===== src/rtl/tile_vram_arbiter.sv =====
// Arbitrates one single-port synchronous tile VRAM between display reads
// (strict priority) and buffered game-logic writes. Writes wait in a small
// FIFO and drain in cycles without a display read; an optional stall limit
// forces a write slot, dropping that cycle's display read.
module tile_vram_arbiter #(
  parameter int unsigned AW           = 10,
  parameter int unsigned DW           = 12,
  parameter int unsigned WBUF_DEPTH   = 8,
  parameter int unsigned STARVE_LIMIT = 0
) (
  input  logic                          vga_clk,
  input  logic                          clrn,
  input  logic                          disp_req,
  input  logic [AW-1:0]                 disp_addr,
  output logic                          disp_rvalid,
  output logic [DW-1:0]                 disp_rdata,
  output logic                          disp_miss,
  input  logic                          wr_valid,
  output logic                          wr_ready,
  input  logic [AW-1:0]                 wr_addr,
  input  logic [DW-1:0]                 wr_data,
  output logic                          mem_en,
  output logic                          mem_we,
  output logic [AW-1:0]                 mem_addr,
  output logic [DW-1:0]                 mem_wdata,
  input  logic [DW-1:0]                 mem_rdata,
  output logic [$clog2(WBUF_DEPTH):0]   wbuf_level,
  output logic [15:0]                   miss_cnt
);

  localparam int unsigned PW = $clog2(WBUF_DEPTH);
  localparam int unsigned LW = PW + 1;
  localparam int unsigned SW = (STARVE_LIMIT > 0) ? $clog2(STARVE_LIMIT + 1) : 1;
  localparam logic [SW-1:0] StallMax = SW'(STARVE_LIMIT);
  localparam logic [LW-1:0] LevelFull = LW'(WBUF_DEPTH);

  logic [AW-1:0] buf_addr_q [WBUF_DEPTH];
  logic [DW-1:0] buf_data_q [WBUF_DEPTH];
  logic [PW-1:0] wr_ptr_q, rd_ptr_q;
  logic [LW-1:0] level_q, level_d;
  logic [SW-1:0] stall_q, stall_d;
  logic          rvalid_q;
  logic [15:0]   miss_cnt_q;

  logic empty, push, pop, force_wr, disp_gnt;

  // Grant decision and VRAM port drive for the current cycle.
  always_comb begin
    empty    = (level_q == '0);
    wr_ready = (level_q != LevelFull);
    push     = wr_valid & wr_ready;
    // A limit of zero disables forcing entirely.
    force_wr = (STARVE_LIMIT > 0) && (stall_q == StallMax) && !empty;
    disp_gnt = disp_req & ~force_wr;
    pop      = force_wr | (~disp_req & ~empty);
    disp_miss = force_wr & disp_req;
    // Gate with reset so the VRAM sees no access while clrn is low.
    mem_en    = clrn & (force_wr | disp_req | ~empty);
    mem_we    = clrn & pop;
    mem_addr  = pop ? buf_addr_q[rd_ptr_q] : disp_addr;
    mem_wdata = buf_data_q[rd_ptr_q];
  end

  // Next-state for FIFO occupancy and the write-stall counter.
  always_comb begin
    level_d = level_q;
    unique case ({push, pop})
      2'b10:   level_d = level_q + 1'b1;
      2'b01:   level_d = level_q - 1'b1;
      default: level_d = level_q;
    endcase
    stall_d = stall_q;
    if (empty || pop) begin
      stall_d = '0;
    end else if (stall_q != StallMax) begin
      stall_d = stall_q + 1'b1;
    end
  end

  // FIFO storage; reset only clears pointers, stale entries are never read.
  always_ff @(posedge vga_clk) begin
    if (push) begin
      buf_addr_q[wr_ptr_q] <= wr_addr;
      buf_data_q[wr_ptr_q] <= wr_data;
    end
  end

  // Control state: pointers, level, stall, read-valid and miss counter.
  always_ff @(posedge vga_clk or negedge clrn) begin
    if (!clrn) begin
      wr_ptr_q   <= '0;
      rd_ptr_q   <= '0;
      level_q    <= '0;
      stall_q    <= '0;
      rvalid_q   <= 1'b0;
      miss_cnt_q <= '0;
    end else begin
      if (push) wr_ptr_q <= wr_ptr_q + 1'b1;
      if (pop)  rd_ptr_q <= rd_ptr_q + 1'b1;
      level_q  <= level_d;
      stall_q  <= stall_d;
      rvalid_q <= disp_gnt;
      if (disp_miss && (miss_cnt_q != 16'hFFFF)) begin
        miss_cnt_q <= miss_cnt_q + 16'd1;
      end
    end
  end

  assign disp_rvalid = rvalid_q;
  assign disp_rdata  = mem_rdata;
  assign wbuf_level  = level_q;
  assign miss_cnt    = miss_cnt_q;

endmodule


===== config.mk =====
export PLATFORM = asap7
export DESIGN_NAME = tile_vram_arbiter
export DESIGN_NICKNAME = d
export VERILOG_FILES = /design/src/rtl/tile_vram_arbiter.sv
export SDC_FILE = /design/constraint.sdc
export NUM_CORES = 1
export LEC_CHECK = 0
export BUFFER_PORTS_ARGS = -buffer_cell BUFx2_ASAP7_75t_R
export CAP_MARGIN = 5
export CORE_MARGIN = 1
export CORE_UTILIZATION = 64
export CORNER = BC
export DETAILED_ROUTE_END_ITERATION = 7
export MAX_ROUTING_LAYER = M5
export PLACE_DENSITY = 0.92
export SLEW_MARGIN = 40
export SYNTH_ARGS = -nofsm -noshare
export SYNTH_HDL_FRONTEND = slang
export SYNTH_SLANG_ARGS = --single-unit
export TNS_END_PERCENT = 50

===== constraint.sdc =====
# times in ps, capacitances in fF
create_clock -name vga_clk -period 470 [get_ports vga_clk]
set_input_delay 70.5 -clock vga_clk [delete_from_list [all_inputs] [get_ports vga_clk]]
set_output_delay 70.5 -clock vga_clk [all_outputs]
set_load 2 [all_outputs]

==> results of run 1 <==
## sequential cells by signal (all words and copies together) (netlist names)
name and flops:
buf_addr_q 80, buf_data_q 96, wbuf_level 4, rd_ptr_q 3
disp_rvalid 1, wr_ptr_q 3
## synthesized netlist by cell type, types with 2 or more instances
cell	count
BUFx3	17
AND4x1	6
OA21x2	50
OR4x1	2
AND3x1	3
DFFHQNx1	176
NOR2x1	146
OR3x1	18
INVx1	88
OAI21x1	12
OA211x2	78
OR5x1	10
XNOR2x2	5
BUFx12f	10
NAND2x1	101
AO21x2	55
OR2x2	13
DFFASRHQNx1	11
AND2x2	17
BUFx6f	11
BUFx2	62
AO21x1	116
## worst max path at each step
stage                            startpoint                         to  slack [ps]  cells after the start
global route        rd_ptr_q[2]$_DFFE_PN0P_                mem_addr[9]          52                      6
floorplan                          disp_req  wbuf_level[2]$_DFFE_PN0P_         192                     11
detailed placement  rd_ptr_q[2]$_DFFE_PN0P_                mem_addr[1]         131                      6
CTS                 rd_ptr_q[2]$_DFFE_PN0P_                mem_addr[1]          62                      6
global placement    rd_ptr_q[2]$_DFFE_PN0P_                mem_addr[1]         132                      6
finish              rd_ptr_q[2]$_DFFE_PN0P_                mem_addr[1]          60                      6
## layout make-up
cell class	count	share of cell area
clock buffer	21	0.0319
clock inverter	11	0.0170
inverter	90	0.0289
multi-input combinational	639	0.446
sequential	187	0.403
tap	104	0.0220
tie	28	0.00890
timing repair buffer	75	0.0417
## power groups by stage
stage / Clock, uW / Sequential, uW / Combinational [uW]
final: 544 / 1430 / 1620
after global routing: 562 / 1450 / 1690
after CTS: 544 / 1430 / 1610
after detailed placement: 0 / 1450 / 1600
after global placement: 0 / 1450 / 1580
after floorplan: 0 / 1410 / 1490
## placed cells by master, fill, tap and decap left out, drive strengths merged, types with 17 or more instances in the layout
cell type  count
DFFHQN       176
AO21         171
NOR2         146
NAND2        101
INV           96
BUF           96
OA211         78
OA21          50
OR3           18
AND2          17
TIELO         17
## metrics by stage
stage	area, um^2	hold slack, ps
2_1_floorplan	132	43.4
3_3_place_gp	131	44.3
3_5_place_dp	131	45.0
4_1_cts	138	8.71
5_1_grt	138	7.00
6_report	138	9.25
## layer usage
layer	global-route usage	wire [um]
M2	0.268	896
M3	0.226	1160
M4	0.0276	281
M5	0.0268	61
M6	-	0
M7	-	0
## cells by family (layout without fill, tap and decap cells)
kind of cell               Yosys count  after routing  synth area share
and+or+nand+nor                    320            320             0.219
AOI/OAI and AO/OA                  313            313             0.241
other                                2             28          0.000666
xor gates and xnor gates             5              5           0.00611
buffers and inverters              191            197             0.109
adders and majority gates            1              1           0.00155
DFF                                187            187             0.423
## critical path: cells and delay by family, from the launching register on
family | cells | cell delay, ps
AOI/OAI and AO/OA | 2 | 45
buffers and inverters | 2 | 74
DFF | 1 | 79
and+or+nand+nor | 2 | 76
==> metrics.yaml, run 1 <==
sta:
  setup_viol: 0
  slew_headroom: 0.422
  setup-tns-final_ps: 0
  period_needed_ps: 410
  tightest_slew_ps: 185
  rsz0062_at_grt: "no"
  max_clock_freq_mhz: 2440
  finClkSkew_ps: 4.13
  fin_ws_ps: 59.9
  slew_violations: 0
  period_share: 0.872
  final-hold-violation-count: 0
layout:
  final_cells: 1155
  final_util: 0.687
  drive_gt1_frac: 0.314
  regArea_um2: 55.5
  antenna_cells: 0
  nets: 1087
  multi_input_area_um2: 61.4
  fill_cells: 927
  syn2layout_area_growth_pct: 4.77
clock_tree:
  numCtsBuffers: 17
  cts_hold_buf: 0
  cts_sinks: 187
  postCtsSetupBuffers: 0
  clk_pin_slew_ps: 14
  clock_latency_ps: 64
  cts_tree: "built"
  post_cts_resized: 0
  htreeDepth: 4
  clockBufferDepth: 2
  cts_root_buf: "BUFx4"
yosys:
  synth_area_leader_cell: "DFFHQNx1"
  synth-async-reset-ratio: 0.0588
  netlist.area_leader.share: 0.391
  yosysSeqAreaShare: 0.423
  synth_warnings: 1
  synthCells: 1019
  synth_flop_cell: "DFFHQNx1"
  yosys-top-cells-area: "DFFHQNx1, NOR2x1, AO21x1"
  synth_area_um2: 131
  ys_ff_latch: 187
  avgSynthCellArea_um2: 0.129
  ys_types: 34
die:
  fp.coreArea_um2: 200
  start_util: 0.656
  io_pins: 107
  die-area_um2: 266
  fp.dieH_um: 16.3
  die_w_um: 16.3
  rows: 52
outcome:
  outcome: "finished clean"
worst_setup_path:
  cp_cell_sequence: "INVx1 > AND2x2 > OA211x2 > OR5x1 > OA21x2 > BUFx2"
  max_stage_delay_ps: 79
  crit_slowest_cell: "DFFASRHQNx1"
  arrival_ps: 340
  critPathKind: "flop to output port"
  reg2reg_from: "wbuf_level[0]$_DFFE_PN0P_"
  crit_path_end_kind: "output port"
  worstRegToRegCells: 6
  r2r_setup_slack_ps: 174
  required_ps: 400
  cp_max_fo: 16
  rr_endpoint: "buf_data_q[4][10]$_DFFE_PP_"
  start_kind: "flop"
pwr:
  p_leak_uw: 0.0815
  p_switching_uw: 1250
  combPwrFrac: 0.451
  powerDensity_mw_per_mm2: 26200
  power_uw: 3600
  pwr-share-seq: 0.398
  p_int_uw: 2350
  swShare: 0.348
  irDropWorstVdd_uv: 9470
  pwr-share-clk: 0.151
detailed_routing:
  routedWlPerCell_um: 2.08
  totalWireLength_um: 2400
  drc_errors: 0
  ant_nets: 0
  dr.pass1.iters: 4
  via_count: 8647
  vias_per_cell: 7.49
  drt_iter0_markers: 258
placement:
  post-place-cells: 1123
  gp_congestion: 0.597
  port_buffers: 65
  dp_hpwl_um: 1470
  dpl_worst_slack_ps: 131
global_routing:
  grt_pass1_vias: 7866
  grt_start_max_net_pins: 116
  grt_pass1_wl_um: 3880
  grtUsageTotal: 0.146
  grt-ovfl-total: 0
hold_path:
  hold_path_class: "primary input to asynchronous set/reset pin"
job:
  max_cap_violations: 0
Power figures use the tool's default switching activity.
==> run 2, diff against run 1 <==
--- a/config.mk
+++ b/config.mk
@@ -5,8 +5,8 @@
 export SDC_FILE = /design/constraint.sdc
 export NUM_CORES = 1
 export LEC_CHECK = 0
+export ABC_AREA = 1
 export BUFFER_PORTS_ARGS = -buffer_cell BUFx2_ASAP7_75t_R
-export CAP_MARGIN = 5
 export CORE_MARGIN = 1
 export CORE_UTILIZATION = 64
 export CORNER = BC
==> run 2 against run 1 <==
Die area rose by 3.5%. Clock skew rose by 0.058 ps. Sequential cell count did not move. Global-route usage rose by 0.54 points. Highest routed layer unchanged. Hold slack got worse by 0.069 ps. Critical path depth rose by 1. Routed wire length rose by 9.4%. Cell area rose by 7.0%. First-iteration DRC count fell by 27%. Largest power group unchanged. Combinational power rose by 10%. Via count rose by 4.8%. Core utilization rose by 1.8 points. Largest cell class unchanged.
==> metrics.yaml, run 2 <==
detailed_routing:
  routedWlPerCell_um: 2.17  # was 2.08 um
  via_count: 9060  # was 8647
  vias_per_cell: 7.48  # was 7.49
  ant_nets: 0  # unchanged
  drc_errors: 0  # unchanged
  totalWireLength_um: 2630  # was 2400 um
  drt_iter0_markers: 189  # was 258
  dr.pass1.iters: 4  # unchanged
hold_path:
  hold_path_class: "primary input to flop"  # was primary input to asynchronous set/reset pin
clock_tree:
  post_cts_resized: 0  # unchanged
  clockBufferDepth: 2  # unchanged
  htreeDepth: 4  # unchanged
  numCtsBuffers: 17  # unchanged
  cts_root_buf: "BUFx4"  # unchanged
  clk_pin_slew_ps: 15  # was 14 ps
  cts_hold_buf: 0  # unchanged
  cts_tree: "built"  # unchanged
  cts_sinks: 187  # unchanged
  postCtsSetupBuffers: 0  # unchanged
  clock_latency_ps: 63  # was 64 ps
worst_setup_path:
  cp_max_fo: 26  # was 16
  arrival_ps: 315  # was 340 ps
  critPathBufInv: 3  # was 2
  required_ps: 400  # about the same
  crit_path_end_kind: "output port"  # unchanged
  max_stage_delay_ps: 71  # was 79 ps
  path_delay_family: "buffers and inverters"  # was flip-flops
  critPathKind: "flop to output port"  # unchanged
  crit_path_frequent_cell: "AO21x1"
  cp_cell_sequence: "BUFx3 > INVx1 > AO21x1 > AO21x1 > AO21x1 > NAND2x1 > BUFx2"  # was INVx1 > AND2x2 > OA211x2 > OR5x1 > OA21x2 > BUFx2
  crit_slowest_cell: "INVx1"  # was DFFASRHQNx1
  start_kind: "flop"  # unchanged
layout:
  largest_register: "buf_data_q"  # unchanged
  fill_cells: 948  # was 927
  nets: 1142  # was 1087
  drive_gt1_frac: 0.141  # was 0.314
  layout_commonest_cell: "OAI21x1"  # was DFFHQNx1
  largest_reg_flops: 96  # unchanged
  fin_area_um2: 147  # was 138 um^2
  most-common-layout-cells: "OAI21x1, DFFHQNx1, AO21x1"  # was DFFHQNx1, NOR2x1, AO21x1
  syn2layout_area_growth_pct: 7.81  # was 4.77%
  antenna_cells: 0  # unchanged
yosys:
  synth_area_leader_cell: "DFFHQNx1"  # unchanged
  avgSynthCellArea_um2: 0.128  # was 0.129 um^2
  ys_types: 27  # was 34
  yosys-top-cells-area: "DFFHQNx1, OAI21x1, AO21x1"  # was DFFHQNx1, NOR2x1, AO21x1
  synth_warnings: 1  # unchanged
  synthCells: 1064  # was 1019
  synth-async-reset-ratio: 0.0588  # unchanged
  synth_flop_cell: "DFFHQNx1"  # unchanged
  yosysSeqAreaShare: 0.406  # was 0.423
  netlist.area_leader.share: 0.376  # was 0.391
  yosys-top-cells-count: "OAI21x1, DFFHQNx1, AO21x1"  # was DFFHQNx1, NOR2x1, AO21x1
  synth_area_um2: 137  # was 131 um^2
  yosysMostFrequentCell: "OAI21x1"  # was DFFHQNx1
  ys_ff_latch: 187  # unchanged
die:
  start_util: 0.655  # was 0.656
  io_pins: 107  # unchanged
  fp.dieH_um: 16.6  # was 16.3 um
  die-area_um2: 276  # was 266 um^2
  fp.coreArea_um2: 209  # was 200 um^2
  die_w_um: 16.6  # was 16.3 um
  rows: 53  # was 52
global_routing:
  grt_start_max_net_pins: 65  # was 116
  grt_pass1_vias: 8540  # was 7866
  grt-ovfl-total: 0  # unchanged
  grt_pass1_wl_um: 4220  # was 3880 um
  grtUsageTotal: 0.152  # was 0.146
sta:
  max_clock_freq_mhz: 2590  # was 2440 MHz
  finClkSkew_ps: 4.19  # was 4.13 ps
  slew_violations: 0  # unchanged
  final-hold-violation-count: 0  # unchanged
  setup-tns-final_ps: 0  # unchanged
  period_share: 0.821  # was 0.872
  tightest_slew_ps: 195  # was 185 ps
  rsz0062_at_grt: "no"  # unchanged
  period_needed_ps: 386  # was 410 ps
  setup_viol: 0  # unchanged
  slew_headroom: 0.390  # was 0.422
pwr:
  powerDensity_mw_per_mm2: 25700  # was 26200 mW/mm^2
  combPwrFrac: 0.472  # was 0.451
  pwr-share-clk: 0.185  # was 0.151
  pwr-share-seq: 0.343  # was 0.398
  p_leak_uw: 0.0776  # was 0.0815 uW
  irDropWorstVdd_uv: 7400  # was 9470 uV
  swShare: 0.388  # was 0.348
  p_switching_uw: 1470  # was 1250 uW
  power_uw: 3780  # was 3600 uW
  p_int_uw: 2320  # was 2350 uW
outcome:
  outcome: "finished clean"  # unchanged
placement:
  dp_hpwl_um: 1640  # was 1470 um
  gp_congestion: 0.615  # was 0.597
  placedInstanceArea_um2: 139  # was 131 um^2
  port_buffers: 65  # unchanged
job:
  max_cap_violations: 0  # unchanged
## run 2: changes by cell type in the layout (fill, tap and decap cells not counted), moves of 37 or more
cell	delta
INVx1	+48
OAI21x1	+207
NOR2x1	-118
AO21x1	+37
OA211x2	-78
AO21x2	-55
NAND2x1	+43
## run 2: cells by family after synthesis
logic type | Yosys count | share of synthesized area
flops | 187 | 0.406
simple gates | 186 | 0.123
other cells | 2 | 0.000641
fa+ha+maj | 1 | 0.00149
xor+xnor | 9 | 0.0106
compound gates | 443 | 0.356
buf+inv | 236 | 0.102
## run 2: final timing paths
| check | cells past startpoint | from | slack (ps) | end |
|---|---|---|---|---|
| setup / recovery | 7 | rd_ptr_q[1]$_DFFE_PN0P_ | 84 | mem_wdata[7] |
| hold / removal | 1 | disp_req | 9 | disp_rvalid$_DFF_PN0_ |
| setup reg to reg | 7 | wbuf_level[3]$_DFFE_PN0P_ | 130 | buf_data_q[6][4]$_DFFE_PP_ |
| hold reg to reg | 2 | buf_data_q[1][4]$_DFFE_PP_ | 43 | buf_data_q[1][4]$_DFFE_PP_ |
| max in group asynchronous | 1 | clrn | 444 | rd_ptr_q[2]$_DFFE_PN0P_ |
| min in group asynchronous | 1 | clrn | 10 | disp_rvalid$_DFF_PN0_ |
## run 2: layout make-up
class	count	area (um^2)	area share
clock inverters	4	0.569	0.00386
repair buffers	83	6.43	0.0437
multi-input cells	639	67.0	0.455
well taps	106	3.09	0.0210
clock buffers	28	7.36	0.0500
flip-flops and latches	187	55.5	0.377
inverters	137	6.04	0.0410
tie cells	28	1.22	0.00832
## run 2: worst reg2reg max path, stage by stage (launching register included)
cell,delay [ps]
DFFASRHQNx1,53
INVx4,12
NAND2x2,8
OAI21x1,31
NOR2x2,65
NAND2x2,100
NAND2x1,48
OAI21x1,11
## run 2: per-layer routing
| layer | vias to the layer above | wire, um | track usage |
|---|---|---|---|
| M1 | 3479 | - | - |
| M5 | 0 | 54 | 0.0211 |
| M2 | 4899 | 935 | 0.271 |
| M3 | 593 | 1330 | 0.245 |
| M4 | 89 | 306 | 0.0280 |
| M7 | - | 0 | - |
| M6 | 0 | 0 | - |
## run 2: stage by stage
stage,cells,utilization,setup slack (ps),hold WS [ps]
finish,1212,0.706,84.2,9.18
global route,1212,0.706,73.9,5.84
CTS,1212,0.706,83.8,7.68
detailed placement,1180,0.668,143,42.8
global placement,1180,0.668,146,42.3
floorplan,1090,-,233,41.6
## run 2: power by group through the flow
stage | logic [uW] | registers (uW) | clock network, uW
global route | 1870 | 1310 | 715
finish | 1790 | 1300 | 700
floorplan | 1580 | 1300 | 0
global placement | 1750 | 1310 | 0
CTS | 1790 | 1300 | 699
detailed placement | 1770 | 1320 | 0
==> run 3, diff against run 2 <==
--- a/config.mk
+++ b/config.mk
@@ -8,11 +8,11 @@
 export ABC_AREA = 1
 export BUFFER_PORTS_ARGS = -buffer_cell BUFx2_ASAP7_75t_R
 export CORE_MARGIN = 1
-export CORE_UTILIZATION = 64
+export CORE_UTILIZATION = 54
 export CORNER = BC
 export DETAILED_ROUTE_END_ITERATION = 7
 export MAX_ROUTING_LAYER = M5
-export PLACE_DENSITY = 0.92
+export PLACE_DENSITY = 0.84
 export SLEW_MARGIN = 40
 export SYNTH_ARGS = -nofsm -noshare
 export SYNTH_HDL_FRONTEND = slang
==> constraint.sdc (replaced) <==
# times in ps, capacitances in fF
create_clock -name vga_clk -period 320 [get_ports vga_clk]
set_input_delay 48 -clock vga_clk [delete_from_list [all_inputs] [get_ports vga_clk]]
set_output_delay 48 -clock vga_clk [all_outputs]
set_load 2 [all_outputs]
==> run 3 against run 2 <==
Clock-buffer cell count shrank 8. Die area grew 16%. First-iteration DRC count shrank 1.1%. Hold slack gained 0.78 ps. Register-to-register slack lost 79 ps. Setup slack lost 74 ps. Power grew 40%. Clock skew grew 0.097 ps. Via count grew 0.79%. Largest cell class unchanged.
==> metrics.yaml, run 3 (synthesis results as in run 2) <==
job:
  max_cap_violations: 0  # unchanged
die:
  die_w_um: 17.9  # was 16.6 um
  fp.dieH_um: 17.9  # was 16.6 um
  fp.coreArea_um2: 249  # was 209 um^2
  start_util: 0.549  # was 0.655
  die-area_um2: 321  # was 276 um^2
  rows: 58  # was 53
  io_pins: 107  # unchanged
layout:
  nets: 1163  # was 1142
  largest_reg_flops: 96  # unchanged
  drive_gt1_frac: 0.161  # was 0.141
  most-common-layout-cells: "OAI21x1, DFFHQNx1, AO21x1"  # unchanged
  largest_register: "buf_data_q"  # unchanged
  antenna_cells: 0  # unchanged
  final_util: 0.596  # was 0.706
  final_cells: 1243  # was 1212
  syn2layout_area_growth_pct: 8.44  # was 7.81%
  layout_commonest_cell: "OAI21x1"  # unchanged
  fill_cells: 1254  # was 948
  fin_area_um2: 148  # was 147 um^2
detailed_routing:
  drc_errors: 0  # unchanged
  dr.pass1.iters: 4  # unchanged
  routedWlPerCell_um: 2.10  # was 2.17 um
  vias_per_cell: 7.35  # was 7.48
  totalWireLength_um: 2610  # was 2630 um
  drt_iter0_markers: 187  # was 189
  via_count: 9132  # was 9060
  ant_nets: 0  # unchanged
pwr:
  pwr-share-clk: 0.142  # was 0.185
  irDropWorstVdd_uv: 14100  # was 7400 uV
  swShare: 0.409  # was 0.388
  p_int_uw: 3130  # was 2320 uW
  combPwrFrac: 0.501  # was 0.472
  p_switching_uw: 2170  # was 1470 uW
  p_leak_uw: 0.0774  # was 0.0776 uW
  pwr-share-seq: 0.357  # was 0.343
  powerDensity_mw_per_mm2: 35800  # was 25700 mW/mm^2
worst_setup_path:
  crit_slowest_cell: "DFFASRHQNx1"  # was INVx1
  crit_path_end_kind: "output port"  # unchanged
  critPathBufInv: 3  # unchanged
  cp_max_fo: 25  # was 26
  crit_path_frequent_cell: "OAI21x1"  # was AO21x1
  max_stage_delay_ps: 52  # was 71 ps
  path_delay_family: "buffers and inverters"  # unchanged
  cp_cell_sequence: "INVx2 > NOR2x1 > BUFx4f > AOI21x1 > OAI21x1 > OAI21x1 > OAI21x1 > BUFx2"  # was BUFx3 > INVx1 > AO21x1 > AO21x1 > AO21x1 > NAND2x1 > BUFx2
  start_kind: "flop"  # unchanged
  required_ps: 272  # was 400 ps
  critPathKind: "flop to output port"  # unchanged
  arrival_ps: 261  # was 315 ps
placement:
  placedInstanceArea_um2: 141  # was 139 um^2
  port_buffers: 65  # unchanged
  dp_hpwl_um: 1720  # was 1640 um
  post-place-cells: 1205  # was 1180
  gp_congestion: 0.608  # was 0.615
sta:
  period_needed_ps: 309
  rsz0062_at_grt: "yes"  # was no
  slew_headroom: 0.637  # was 0.390
  period_share: 0.967
  hold_ws_ps: 9.97  # was 9.18 ps
  setup_viol: 0  # unchanged
  finClkSkew_ps: 4.28  # was 4.19 ps
  slew_violations: 0  # unchanged
  final-hold-violation-count: 0  # unchanged
  setup-tns-final_ps: 0  # unchanged
  tightest_slew_ps: 116  # was 195 ps
  max_clock_freq_mhz: 3230
clock_tree:
  clockBufferDepth: 2  # unchanged
  cts_root_buf: "BUFx4"  # unchanged
  cts_tree: "built"  # unchanged
  clock_latency_ps: 64  # was 63 ps
  cts_sinks: 187  # unchanged
  numCtsBuffers: 17  # unchanged
  clk_pin_slew_ps: 14  # was 15 ps
  htreeDepth: 4  # unchanged
global_routing:
  grt_pass1_vias: 8409  # was 8540
  grt-ovfl-total: 0  # unchanged
  grt_pass1_wl_um: 4150  # was 4220 um
  grt_start_max_net_pins: 65  # unchanged
  grtUsageTotal: 0.129  # was 0.152
hold_path:
  hold_path_class: "primary input to asynchronous set/reset pin"  # was primary input to flop
outcome:
  outcome: "finished clean"  # unchanged
==> run 3: area by class of cell <==
type | instances | area (um^2) | area share
Tie cell | 28 | 1.22 | 0.00827
Clock buffer | 20 | 4.04 | 0.0273
Timing Repair Buffer | 104 | 8.76 | 0.0592
Inverter | 137 | 6.09 | 0.0411
Multi-Input combinational cell | 639 | 67.0 | 0.453
Tap cell | 116 | 3.38 | 0.0228
Sequential cell | 187 | 55.5 | 0.375
Clock inverter | 12 | 2.07 | 0.0140
==> run 3: worst reg2reg max path: stages, from the launching register on <==
cell and delay (ps):
DFFASRHQNx1 54, NAND2x1 17, OAI21x1 34, NOR2x2 37
NAND2x1 56, BUFx6f 30, NAND2x1 21, OAI21x1 7
==> run 3: worst paths after layout <==
path | endpoint | cells after the start | slack [ps] | startpoint
worst max-delay path | mem_addr[6] | 8 | 11 | rd_ptr_q[0]$_DFFE_PN0P_
worst max register to register | buf_addr_q[7][4]$_DFFE_PP_ | 7 | 50 | wbuf_level[0]$_DFFE_PN0P_
worst min register to register | buf_data_q[4][9]$_DFFE_PP_ | 2 | 43 | buf_data_q[4][9]$_DFFE_PP_
max in group asynchronous | rd_ptr_q[2]$_DFFE_PN0P_ | 3 | 293 | clrn
min in group vga_clk | disp_rvalid$_DFF_PN0_ | 3 | 11 | disp_req
worst min-delay path | wbuf_level[0]$_DFFE_PN0P_ | 3 | 10 | clrn
==> run 3: what timing repair did <==
item                       in CTS  in global routing
hold buffers                    4                  0
setup endpoints to repair      22                 20
pin swaps                       0                  0
hold endpoints to repair       12                  0
setup buffers                   0                  2
resized for setup               5                  4
==> run 3: through the flow <==
stage | worst slack, ps | power, uW
floorplan | 89.2 | 4220
global placement | 59.3 | 4530
detailed placement | 58.2 | 4560
CTS | 2.58 | 5300
global route | -1.24 | 5470
finish | 10.5 | 5300
==> run 3: power groups by stage <==
stage                     clock (uW)  sequential (uW)  combinational [uW]
after floorplan                    0             1910                2320
after global placement             0             1930                2600
after detailed placement           0             1930                2630
after CTS                        751             1900                2640
after global routing             777             1910                2780
final                            750             1890                2660
==> run 3: routing by layer <==
layer | track usage | routed length [um] | vias up
M7 | - | 0 | -
M6 | - | 0 | 0
M5 | 0.0211 | 69 | 0
M4 | 0.0256 | 265 | 94
M3 | 0.203 | 1290 | 519
M2 | 0.233 | 981 | 4998
M1 | - | - | 3521
